## config.mk

```make
export PLATFORM = ihp-sg13g2
export DESIGN_NAME = vga_hvsync_generator
export DESIGN_NICKNAME = d
export VERILOG_FILES = /design/src/rtl/vga_hvsync_generator.sv
export SDC_FILE = /design/constraint.sdc
export NUM_CORES = 1
export LEC_CHECK = 0
export BUFFER_PORTS_ARGS = -buffer_cell sg13g2_buf_2
export CAP_MARGIN = 20
export CORE_UTILIZATION = 40
export CTS_CLUSTER_SIZE = 7
export DETAILED_ROUTE_END_ITERATION = 8
export GPL_ROUTABILITY_DRIVEN = 0
export MAX_ROUTING_LAYER = Metal4
export PLACE_DENSITY = 0.61
export SLEW_MARGIN = 20
export SYNTH_ARGS = -nofsm -noshare
export SYNTH_HDL_FRONTEND = slang
export SYNTH_SLANG_ARGS = --single-unit
export TNS_END_PERCENT = 5
```

## constraint.sdc

```tcl
create_clock -name clk -period 1.15 [get_ports clk]
set_clock_uncertainty 0.1 [all_clocks]
set_input_delay 0.0575 -clock clk [delete_from_list [all_inputs] [get_ports clk]]
set_output_delay 0.0575 -clock clk [all_outputs]
set_load 0.01 [all_outputs]
```

## src/rtl/vga_hvsync_generator.sv

```systemverilog
// VGA raster timing generator.
// Free-running horizontal and vertical pixel counters. The sync pulses are
// active low and registered, so they lag the counters by one clock.
// display_on is decoded combinationally from the counters and has no lag.
module vga_hvsync_generator #(
    parameter int H_DISPLAY = 640,
    parameter int H_BACK    = 48,
    parameter int H_FRONT   = 16,
    parameter int H_SYNC    = 96,
    parameter int V_DISPLAY = 480,
    parameter int V_TOP     = 33,
    parameter int V_BOTTOM  = 10,
    parameter int V_SYNC    = 2
) (
    input  logic       clk,
    input  logic       reset,
    output logic       hsync,
    output logic       vsync,
    output logic       display_on,
    output logic [9:0] hpos,
    output logic [9:0] vpos
);

    localparam logic [9:0] H_DISP_L     = 10'(H_DISPLAY);
    localparam logic [9:0] H_SYNC_START = 10'(H_DISPLAY + H_FRONT);
    localparam logic [9:0] H_SYNC_END   = 10'(H_DISPLAY + H_FRONT + H_SYNC - 1);
    localparam logic [9:0] H_MAX        = 10'(H_DISPLAY + H_BACK + H_FRONT + H_SYNC - 1);
    localparam logic [9:0] V_DISP_L     = 10'(V_DISPLAY);
    localparam logic [9:0] V_SYNC_START = 10'(V_DISPLAY + V_BOTTOM);
    localparam logic [9:0] V_SYNC_END   = 10'(V_DISPLAY + V_BOTTOM + V_SYNC - 1);
    localparam logic [9:0] V_MAX        = 10'(V_DISPLAY + V_TOP + V_BOTTOM + V_SYNC - 1);

    logic [9:0] r_hpos;
    logic [9:0] r_vpos;
    logic       r_hsync;
    logic       r_vsync;

    logic w_hmaxed;
    logic w_vmaxed;
    logic w_hsync_window;
    logic w_vsync_window;

    // End-of-line / end-of-frame and sync window decode from the current counters.
    always_comb begin
        w_hmaxed       = (r_hpos == H_MAX);
        w_vmaxed       = (r_vpos == V_MAX);
        w_hsync_window = (r_hpos >= H_SYNC_START) && (r_hpos <= H_SYNC_END);
        w_vsync_window = (r_vpos >= V_SYNC_START) && (r_vpos <= V_SYNC_END);
    end

    // Pixel counters: hpos every clock, vpos only on the line wrap; reset wins over wraps.
    always_ff @(posedge clk) begin
        if (reset) begin
            r_hpos <= '0;
            r_vpos <= '0;
        end else if (w_hmaxed) begin
            r_hpos <= '0;
            r_vpos <= w_vmaxed ? 10'd0 : r_vpos + 10'd1;
        end else begin
            r_hpos <= r_hpos + 10'd1;
        end
    end

    // Registered active-low syncs from the pre-edge counter values; reset ends any pulse.
    always_ff @(posedge clk) begin
        if (reset) begin
            r_hsync <= 1'b1;
            r_vsync <= 1'b1;
        end else begin
            r_hsync <= ~w_hsync_window;
            r_vsync <= ~w_vsync_window;
        end
    end

    assign hpos       = r_hpos;
    assign vpos       = r_vpos;
    assign hsync      = r_hsync;
    assign vsync      = r_vsync;
    assign display_on = (r_hpos < H_DISP_L) && (r_vpos < V_DISP_L);

endmodule

```

==> results of run 1 <==
## through the flow
step | total power (W) | cells
after floorplan | 0.00109 | 140
after global placement | 0.00111 | 187
after detailed placement | 0.00111 | 187
after CTS | 0.00146 | 196
after global routing | 0.00150 | 196
final | 0.00145 | 196
## tightest hold or removal path, delay by kind of cell, from the launching register on
kind | cells | cell delay [ns]
buf+inv | 1 | 0.05
flops | 1 | 0.20
simple gates | 1 | 0.04
## layout by cell type (no fill, tap or decap), types with 6 or more instances in the layout
cell type and instances:
sg13g2_buf_1 24, sg13g2_buf_2 26, sg13g2_xnor2_1 11, sg13g2_dfrbpq_1 18
sg13g2_nor2_1 21, sg13g2_inv_1 11, sg13g2_buf_4 7, sg13g2_nand2_1 6
sg13g2_tiehi 22
## worst max-delay path by stage
stage / from / end / slack (ns) / depth (start not counted)
after floorplan: hpos[2]$_SDFF_PP0_ / vpos[3]$_SDFFE_PP0P_ / 0.009 / 6
after global placement: hpos[3]$_SDFF_PP0_ / hpos[9]$_SDFF_PP0_ / -0.002 / 6
after detailed placement: hpos[3]$_SDFF_PP0_ / hpos[9]$_SDFF_PP0_ / 0.004 / 6
after CTS: hpos[3]$_SDFF_PP0_ / vpos[3]$_SDFFE_PP0P_ / 0.004 / 6
after global routing: hpos[0]$_SDFF_PP0_ / vpos[3]$_SDFFE_PP0P_ / -0.08 / 7
final: hpos[7]$_SDFF_PP0_ / vpos[3]$_SDFFE_PP0P_ / 0.02 / 6
## state kept, by name, summed over array words and instances, names as in the netlist
signal / count
hpos: 10
hsync: 1
vpos: 10
vsync: 1
## report_power, final
| group | switching (W) | internal, W |
|---|---|---|
| Combinational | 0.0000343 | 0.0000214 |
| Clock | 0.000178 | 0.000175 |
| Sequential | 0.00000319 | 0.00104 |
## layout make-up
cell class | count | area (µm²) | area share (%)
tie cells | 22 | 160 | 5.91
clock inverters | 2 | 10.9 | 0.403
inverters | 9 | 49.0 | 1.81
flip-flops and latches | 22 | 1090 | 40.1
multi-input cells | 83 | 871 | 32.2
repair buffers | 52 | 448 | 16.6
clock buffers | 6 | 79.8 | 2.95
## metal layers
| layer | wire length [µm] | vias to the layer above | track usage [%] |
|---|---|---|---|
| Metal5 | 0 | - | - |
| Metal1 | - | 544 | - |
| Metal2 | 1860 | 395 | 12.3 |
| Metal4 | 60 | 0 | 0 |
| Metal3 | 1610 | 10 | 7.75 |
## kinds of logic after synthesis
kind of cell	after synthesis	synth area share, %
AND/OR/NAND/NOR	62	28.3
flip-flops	22	52.8
XOR/XNOR	15	10.7
buffers and inverters	13	4.97
AO/OA/AOI/OAI	6	2.93
other	1	0.355
## what timing repair did
| action | 4_1_cts | 5_1_grt |
|---|---|---|
| hold buffers | 1 | 0 |
| pin swaps | 0 | 2 |
| hold endpoints to repair | 4 | 0 |
| gates cloned | 0 | 0 |
| gates resized for setup | 1 | 3 |
| setup endpoints to repair | 2 | 11 |
==> impl_metrics.prom, run 1 <==
# TYPE chip_impl_metric gauge
chip_impl_info{name="crit_chain",value="nand3b_1, or4_1, buf_4, buf_4, a221oi_1, nor2_1"} 1
chip_impl_metric{name="synth.yosys.warnings",unit=""} 1
chip_impl_metric{name="cts.sinks",unit=""} 22
chip_impl_metric{name="finalInstanceArea",unit="µm²"} 2700
chip_impl_metric{name="detailedRoute.firstIterationViolations",unit=""} 30
chip_impl_metric{name="largest_buffer_count_on_any_clock_path",unit=""} 2
chip_impl_metric{name="coreArea",unit="µm²"} 4830
chip_impl_metric{name="route.vias.total",unit=""} 949
chip_impl_metric{name="whs",unit="ns"} 0.249
chip_impl_metric{name="fin_crit_sh",unit="%"} 98.5
chip_impl_metric{name="route.detailed.vias_per_inst",unit=""} 4.84
chip_impl_metric{name="timing.final.hold_violations",unit=""} 0
chip_impl_metric{name="final_layout_size_suffix_gt1_share",unit="%"} 22.4
chip_impl_metric{name="crit_path_max_incr_delay",unit="ns"} 0.22
chip_impl_metric{name="io-pin-count",unit=""} 25
chip_impl_metric{name="numCtsBuffers",unit=""} 5
chip_impl_info{name="timing.hold.worst.class",value="reg -> reg"} 1
chip_impl_metric{name="worstRegToRegCells",unit=""} 6
chip_impl_metric{name="critPathRequiredTime",unit="ns"} 1.13
chip_impl_info{name="hold-path-endpoint",value="vsync$_SDFF_PP1_"} 1
chip_impl_metric{name="grt_overflow",unit=""} 0
chip_impl_metric{name="clk_pin_slew",unit="ns"} 0.05
chip_impl_metric{name="combined_area_of_all_synthesized_cells",unit="µm²"} 2040
chip_impl_metric{name="buf_inv_stages_crit_path",unit=""} 2
chip_impl_metric{name="final_core_utilization",unit="%"} 55.9
chip_impl_metric{name="layout_setup_ws",unit="ns"} 0.0170
chip_impl_metric{name="worst_ep_arrival",unit="ns"} 1.11
chip_impl_metric{name="cellPowerDensity",unit="nW/µm²"} 537
chip_impl_metric{name="tap-cell-count",unit=""} 0
chip_impl_metric{name="die-height",unit="µm"} 106
chip_impl_metric{name="rows",unit=""} 18
chip_impl_info{name="r2r-start",value="hpos[7]$_SDFF_PP0_"} 1
chip_impl_info{name="ys_top_cells_by_count",value="sg13g2_nor2_1 (23), sg13g2_dfrbpq_1 (22), sg13g2_xnor2_1 (11)"} 1
chip_impl_info{name="path_class",value="reg -> reg"} 1
chip_impl_info{name="grt_setup_unrepaired",value="true"} 1
chip_impl_metric{name="timing.final.max_slew_violations",unit=""} 0
chip_impl_info{name="timing.critical_path.max_delay_family",value="simple AND/OR/NAND/NOR gates"} 1
chip_impl_metric{name="chipWidth",unit="µm"} 106
chip_impl_metric{name="slew_headroom",unit="%"} 93.2
chip_impl_metric{name="fmaxAchievable",unit="MHz"} 883
chip_impl_metric{name="grt_pass1_wl",unit="mm"} 5.97
chip_impl_info{name="cts.root.buffer_cell",value="sg13g2_buf_4"} 1
chip_impl_info{name="cts_tree",value="done"} 1
chip_impl_metric{name="postRouteWirelength",unit="mm"} 3.54
chip_impl_metric{name="nFillCells",unit=""} 273
chip_impl_metric{name="area.growth.synth_to_final",unit="%"} 32.3
chip_impl_metric{name="timing.final.setup_violations",unit=""} 0
chip_impl_metric{name="synth.distinct_cells",unit=""} 27
chip_impl_info{name="yosys_top_cell_by_area",value="sg13g2_dfrbpq_1"} 1
chip_impl_metric{name="io_buffers",unit=""} 24
chip_impl_metric{name="count_of_unresolved_drc_violations_after_routing",unit=""} 0
chip_impl_metric{name="ir_drop",unit="V"} 0.00324
chip_impl_metric{name="critical_path.max_fanout",unit=""} 8
chip_impl_metric{name="drv_fanout",unit=""} 0
chip_impl_metric{name="final.setup.tns",unit="ns"} 0
chip_impl_metric{name="seq_area_frac_synth",unit="%"} 52.8
chip_impl_metric{name="floorplan.initialDensity",unit="%"} 42.3
chip_impl_metric{name="netlist.area_leader.share",unit="%"} 52.8
chip_impl_metric{name="synth_cells",unit=""} 119
chip_impl_metric{name="post_cts.repair.setup_buffers",unit=""} 0
chip_impl_info{name="most_numerous_cell_in_the_yosys_netlist",value="sg13g2_nor2_1"} 1
chip_impl_metric{name="avgSynthCellArea",unit="µm²"} 17.2
chip_impl_metric{name="cellLeakagePower",unit="nW"} 144
chip_impl_metric{name="worstMarginPinSlew",unit="ns"} 0.171
chip_impl_metric{name="die_area",unit="µm²"} 11300
chip_impl_metric{name="wire_per_inst",unit="µm"} 18.1
chip_impl_metric{name="maximum_number_of_pins_on_one_net_before_global_route_repair",unit=""} 9
chip_impl_info{name="hold_start",value="vpos[9]$_SDFFE_PP0P_"} 1
chip_impl_metric{name="fin_nets",unit=""} 197
chip_impl_metric{name="grt_use_total",unit="%"} 6.80
chip_impl_metric{name="final_period_minus_worst_setup_slack",unit="ns"} 1.13
chip_impl_metric{name="cts_max_level",unit=""} 2
chip_impl_info{name="r2r-end",value="vpos[3]$_SDFFE_PP0P_"} 1
chip_impl_metric{name="whs_path_depth",unit=""} 2
chip_impl_metric{name="clock_latency_on_the_worst_skew_pair",unit="ns"} 0.19
chip_impl_metric{name="synth_seq_cells",unit=""} 22
chip_impl_info{name="synthFlopType",value="sg13g2_dfrbpq_1"} 1
chip_impl_metric{name="place_area",unit="µm²"} 2580
chip_impl_info{name="startpoint_class_of_the_critical_path",value="register"} 1
chip_impl_info{name="outcome",value="finished clean"} 1
chip_impl_metric{name="drtPass1Iterations",unit=""} 4
chip_impl_metric{name="drv_cap",unit=""} 0
chip_impl_metric{name="setup.reg_to_reg.worst_slack",unit="ns"} 0.02
chip_impl_info{name="cp-end-kind",value="register"} 1
chip_impl_metric{name="grt_antenna_before_repair",unit=""} 0
chip_impl_info{name="critPathSlowestCell",value="sg13g2_or4_1"} 1
chip_impl_info{name="synth_area_leaders",value="sg13g2_dfrbpq_1 (53%), sg13g2_nor2_1 (8.2%), sg13g2_xnor2_1 (7.8%), sg13g2_xor2_1 (2.8%), sg13g2_nand4_1 (2.7%)"} 1
chip_impl_metric{name="insertedDiodeCount",unit=""} 0
chip_impl_info{name="critical-path-top-cell-by-count",value="sg13g2_buf_4"} 1
chip_impl_metric{name="grt_pass1_vias",unit=""} 1053
chip_impl_metric{name="detailed_placer_s_ending_hpwl",unit="mm"} 2.84
chip_impl_metric{name="place_worst_setup_slack",unit="ns"} 0.00395
chip_impl_metric{name="ant_nets",unit=""} 0
No activity file was read; power rests on OpenSTA's default activity.
==> inputs of run 2 (changes only) <==
--- a/config.mk
+++ b/config.mk
@@ -13,6 +13,7 @@
 export GPL_ROUTABILITY_DRIVEN = 0
 export MAX_ROUTING_LAYER = Metal4
 export PLACE_DENSITY = 0.61
+export SETUP_SLACK_MARGIN = 0.02
 export SLEW_MARGIN = 20
 export SYNTH_ARGS = -nofsm -noshare
 export SYNTH_HDL_FRONTEND = slang
==> impl_metrics.prom, run 2 (synthesis gave the netlist of run 1 again) <==
# TYPE chip_impl_metric gauge
chip_impl_info{name="startpoint_class_of_the_critical_path",value="register"} 1
chip_impl_metric{name="maximum_number_of_pins_on_one_net_before_global_route_repair",unit=""} 9
chip_impl_metric{name="cell_internal_pwr",unit="W"} 0.00124
chip_impl_metric{name="place_worst_setup_slack",unit="ns"} 0.00633
chip_impl_metric{name="final_period_minus_worst_setup_slack",unit="ns"} 1.16
chip_impl_metric{name="timing.final.setup_violations",unit=""} 1
chip_impl_metric{name="die-height",unit="µm"} 106
chip_impl_info{name="outcome",value="finished with violations"} 1
chip_impl_metric{name="postRouteWirelength",unit="mm"} 3.68
chip_impl_info{name="path_class",value="reg -> reg"} 1
chip_impl_metric{name="io_buffers",unit=""} 24
chip_impl_metric{name="timing.final.hold_violations",unit=""} 0
chip_impl_info{name="timing.hold.worst.class",value="reg -> reg"} 1
chip_impl_metric{name="die_area",unit="µm²"} 11300
chip_impl_metric{name="count_of_unresolved_drc_violations_after_routing",unit=""} 0
chip_impl_info{name="r2r-start",value="vpos[0]$_SDFFE_PP0P_"} 1
chip_impl_info{name="cts.root.buffer_cell",value="sg13g2_buf_4"} 1
chip_impl_metric{name="grt_antenna_before_repair",unit=""} 0
chip_impl_metric{name="grt_overflow",unit=""} 0
chip_impl_metric{name="post_cts.repair.setup_buffers",unit=""} 0
chip_impl_metric{name="critical_path.max_fanout",unit=""} 6
chip_impl_info{name="cp-end-kind",value="register"} 1
chip_impl_metric{name="fin_crit_sh",unit="%"} 101
chip_impl_metric{name="tap-cell-count",unit=""} 0
chip_impl_metric{name="critPathRequiredTime",unit="ns"} 1.12
chip_impl_metric{name="wire_per_inst",unit="µm"} 18.8
chip_impl_metric{name="io-pin-count",unit=""} 25
chip_impl_info{name="cts_tree",value="done"} 1
chip_impl_metric{name="drv_cap",unit=""} 0
chip_impl_metric{name="cellPowerDensity",unit="nW/µm²"} 535
chip_impl_metric{name="whs",unit="ns"} 0.244
chip_impl_metric{name="ir_drop",unit="V"} 0.00283
chip_impl_metric{name="ant_nets",unit=""} 0
chip_impl_metric{name="cts.sinks",unit=""} 22
chip_impl_metric{name="drv_fanout",unit=""} 0
chip_impl_metric{name="area.growth.synth_to_final",unit="%"} 32.8
chip_impl_metric{name="coreArea",unit="µm²"} 4830
chip_impl_info{name="commonest_non_fill_non_tap_cells_in_the_layout",value="sg13g2_buf_2 (26), sg13g2_buf_1 (24), sg13g2_tiehi (22)"} 1
chip_impl_metric{name="fmaxAchievable",unit="MHz"} 865
chip_impl_metric{name="grt_pass1_vias",unit=""} 1009
chip_impl_info{name="layout.cells.most_common",value="sg13g2_buf_2"} 1
chip_impl_metric{name="worstMarginPinSlew",unit="ns"} 0.163
chip_impl_info{name="worst_setup_path_start",value="vpos[0]$_SDFFE_PP0P_"} 1
chip_impl_metric{name="route.detailed.vias_per_inst",unit=""} 5.08
chip_impl_metric{name="detailed_placer_s_ending_hpwl",unit="mm"} 2.83
chip_impl_metric{name="clock_latency_on_the_worst_skew_pair",unit="ns"} 0.19
chip_impl_metric{name="netSwitchingPower",unit="W"} 0.000217
chip_impl_metric{name="drtPass1Iterations",unit=""} 4
chip_impl_metric{name="floorplan.initialDensity",unit="%"} 42.3
chip_impl_metric{name="rows",unit=""} 18
chip_impl_metric{name="layout_setup_ws",unit="ns"} -0.00659
chip_impl_metric{name="clock_power_share",unit="%"} 24.4
chip_impl_metric{name="numCtsBuffers",unit=""} 5
chip_impl_metric{name="insertedDiodeCount",unit=""} 0
chip_impl_metric{name="cts_max_level",unit=""} 2
chip_impl_metric{name="design_power_total",unit="W"} 0.00145
chip_impl_metric{name="logic_pwr_share",unit="%"} 3.9
chip_impl_info{name="violations_in_the_final_reports",value="negative setup slack"} 1
chip_impl_metric{name="grt_pass1_wl",unit="mm"} 6.08
chip_impl_info{name="hold_start",value="vpos[9]$_SDFFE_PP0P_"} 1
chip_impl_metric{name="timing.final.max_slew_violations",unit=""} 0
chip_impl_metric{name="worst_ep_arrival",unit="ns"} 1.13
chip_impl_metric{name="route.vias.total",unit=""} 995
chip_impl_metric{name="placedCellCount",unit=""} 187
chip_impl_metric{name="cellLeakagePower",unit="nW"} 142
chip_impl_metric{name="detailedRoute.firstIterationViolations",unit=""} 52
chip_impl_metric{name="clk_pin_slew",unit="ns"} 0.05
chip_impl_metric{name="chipWidth",unit="µm"} 106
chip_impl_metric{name="grt_use_total",unit="%"} 6.91
chip_impl_metric{name="power.switching_fraction",unit="%"} 14.9
chip_impl_info{name="grt_setup_unrepaired",value="true"} 1
chip_impl_metric{name="largest_buffer_count_on_any_clock_path",unit=""} 2
chip_impl_metric{name="fin_nets",unit=""} 197
chip_impl_metric{name="slew_headroom",unit="%"} 93.5
chip_impl_metric{name="seq_power_share",unit="%"} 71.7
chip_impl_metric{name="layout.cells.non_filler",unit=""} 196
chip_impl_metric{name="final_layout_size_suffix_gt1_share",unit="%"} 23.5
-- run 2: power by group through the flow --
stage | logic [W] | registers (W) | clock network (W)
CTS | 0.0000564 | 0.00104 | 0.000369
floorplan | 0.0000245 | 0.00106 | 0
global route | 0.0000652 | 0.00104 | 0.000397
detailed placement | 0.0000528 | 0.00106 | 0
global placement | 0.0000522 | 0.00106 | 0
finish | 0.0000564 | 0.00104 | 0.000354
-- run 2: critical path, cell delays in order (launching register included) --
cell and delay, ns:
sg13g2_dfrbpq_1 0.24, sg13g2_and4_1 0.22, sg13g2_nand2_1 0.18, sg13g2_nor4_2 0.13, sg13g2_xnor2_1 0.12, sg13g2_nor2_1 0.05
-- run 2: what timing repair did --
| item | in CTS | in global routing |
|---|---|---|
| endpoints found under the hold margin | 4 | 0 |
| gates resized for setup | 1 | 5 |
| setup endpoints to repair | 5 | 13 |
| hold buffers | 1 | 0 |
| gates cloned | 0 | 0 |
| pin swaps | 0 | 1 |
-- run 2: per-layer routing --
layer | up-vias | GRT usage, % | wire length [µm]
Metal1 | 548 | - | -
Metal2 | 425 | 13.0 | 2020
Metal3 | 22 | 7.45 | 1570
Metal4 | 0 | 0.130 | 88
Metal5 | - | - | 0
-- run 2: final cells by class --
| class | count | area, µm² |
|---|---|---|
| Sequential cell | 22 | 1090 |
| Clock inverter | 2 | 10.9 |
| Fill cell | 274 | 2120 |
| Timing Repair Buffer | 52 | 448 |
| Clock buffer | 6 | 79.8 |
| Tie cell | 22 | 160 |
| Inverter | 9 | 49.0 |
| Multi-Input combinational cell | 83 | 878 |
-- run 2: through the flow --
step | TNS (ns) | cell area, µm² | util, %
3_3_place_gp | -0.00178 | 2580 | 53.4
5_1_grt | -0.471 | 2710 | 56.1
4_1_cts | -0.0279 | 2690 | 55.7
6_report | -0.00659 | 2710 | 56.1
3_5_place_dp | 0 | 2580 | 53.4
2_1_floorplan | 0 | 2200 | -
-- run 2: final timing paths --
kind	endpoint	slack [ns]	cells after the start
worst min register to register	vsync$_SDFF_PP1_	0.24	2
worst min-delay path	vsync$_SDFF_PP1_	0.24	2
worst max-delay path	vpos[8]$_SDFFE_PP0P_	-0.007	5
worst max register to register	vpos[8]$_SDFFE_PP0P_	-0.007	5
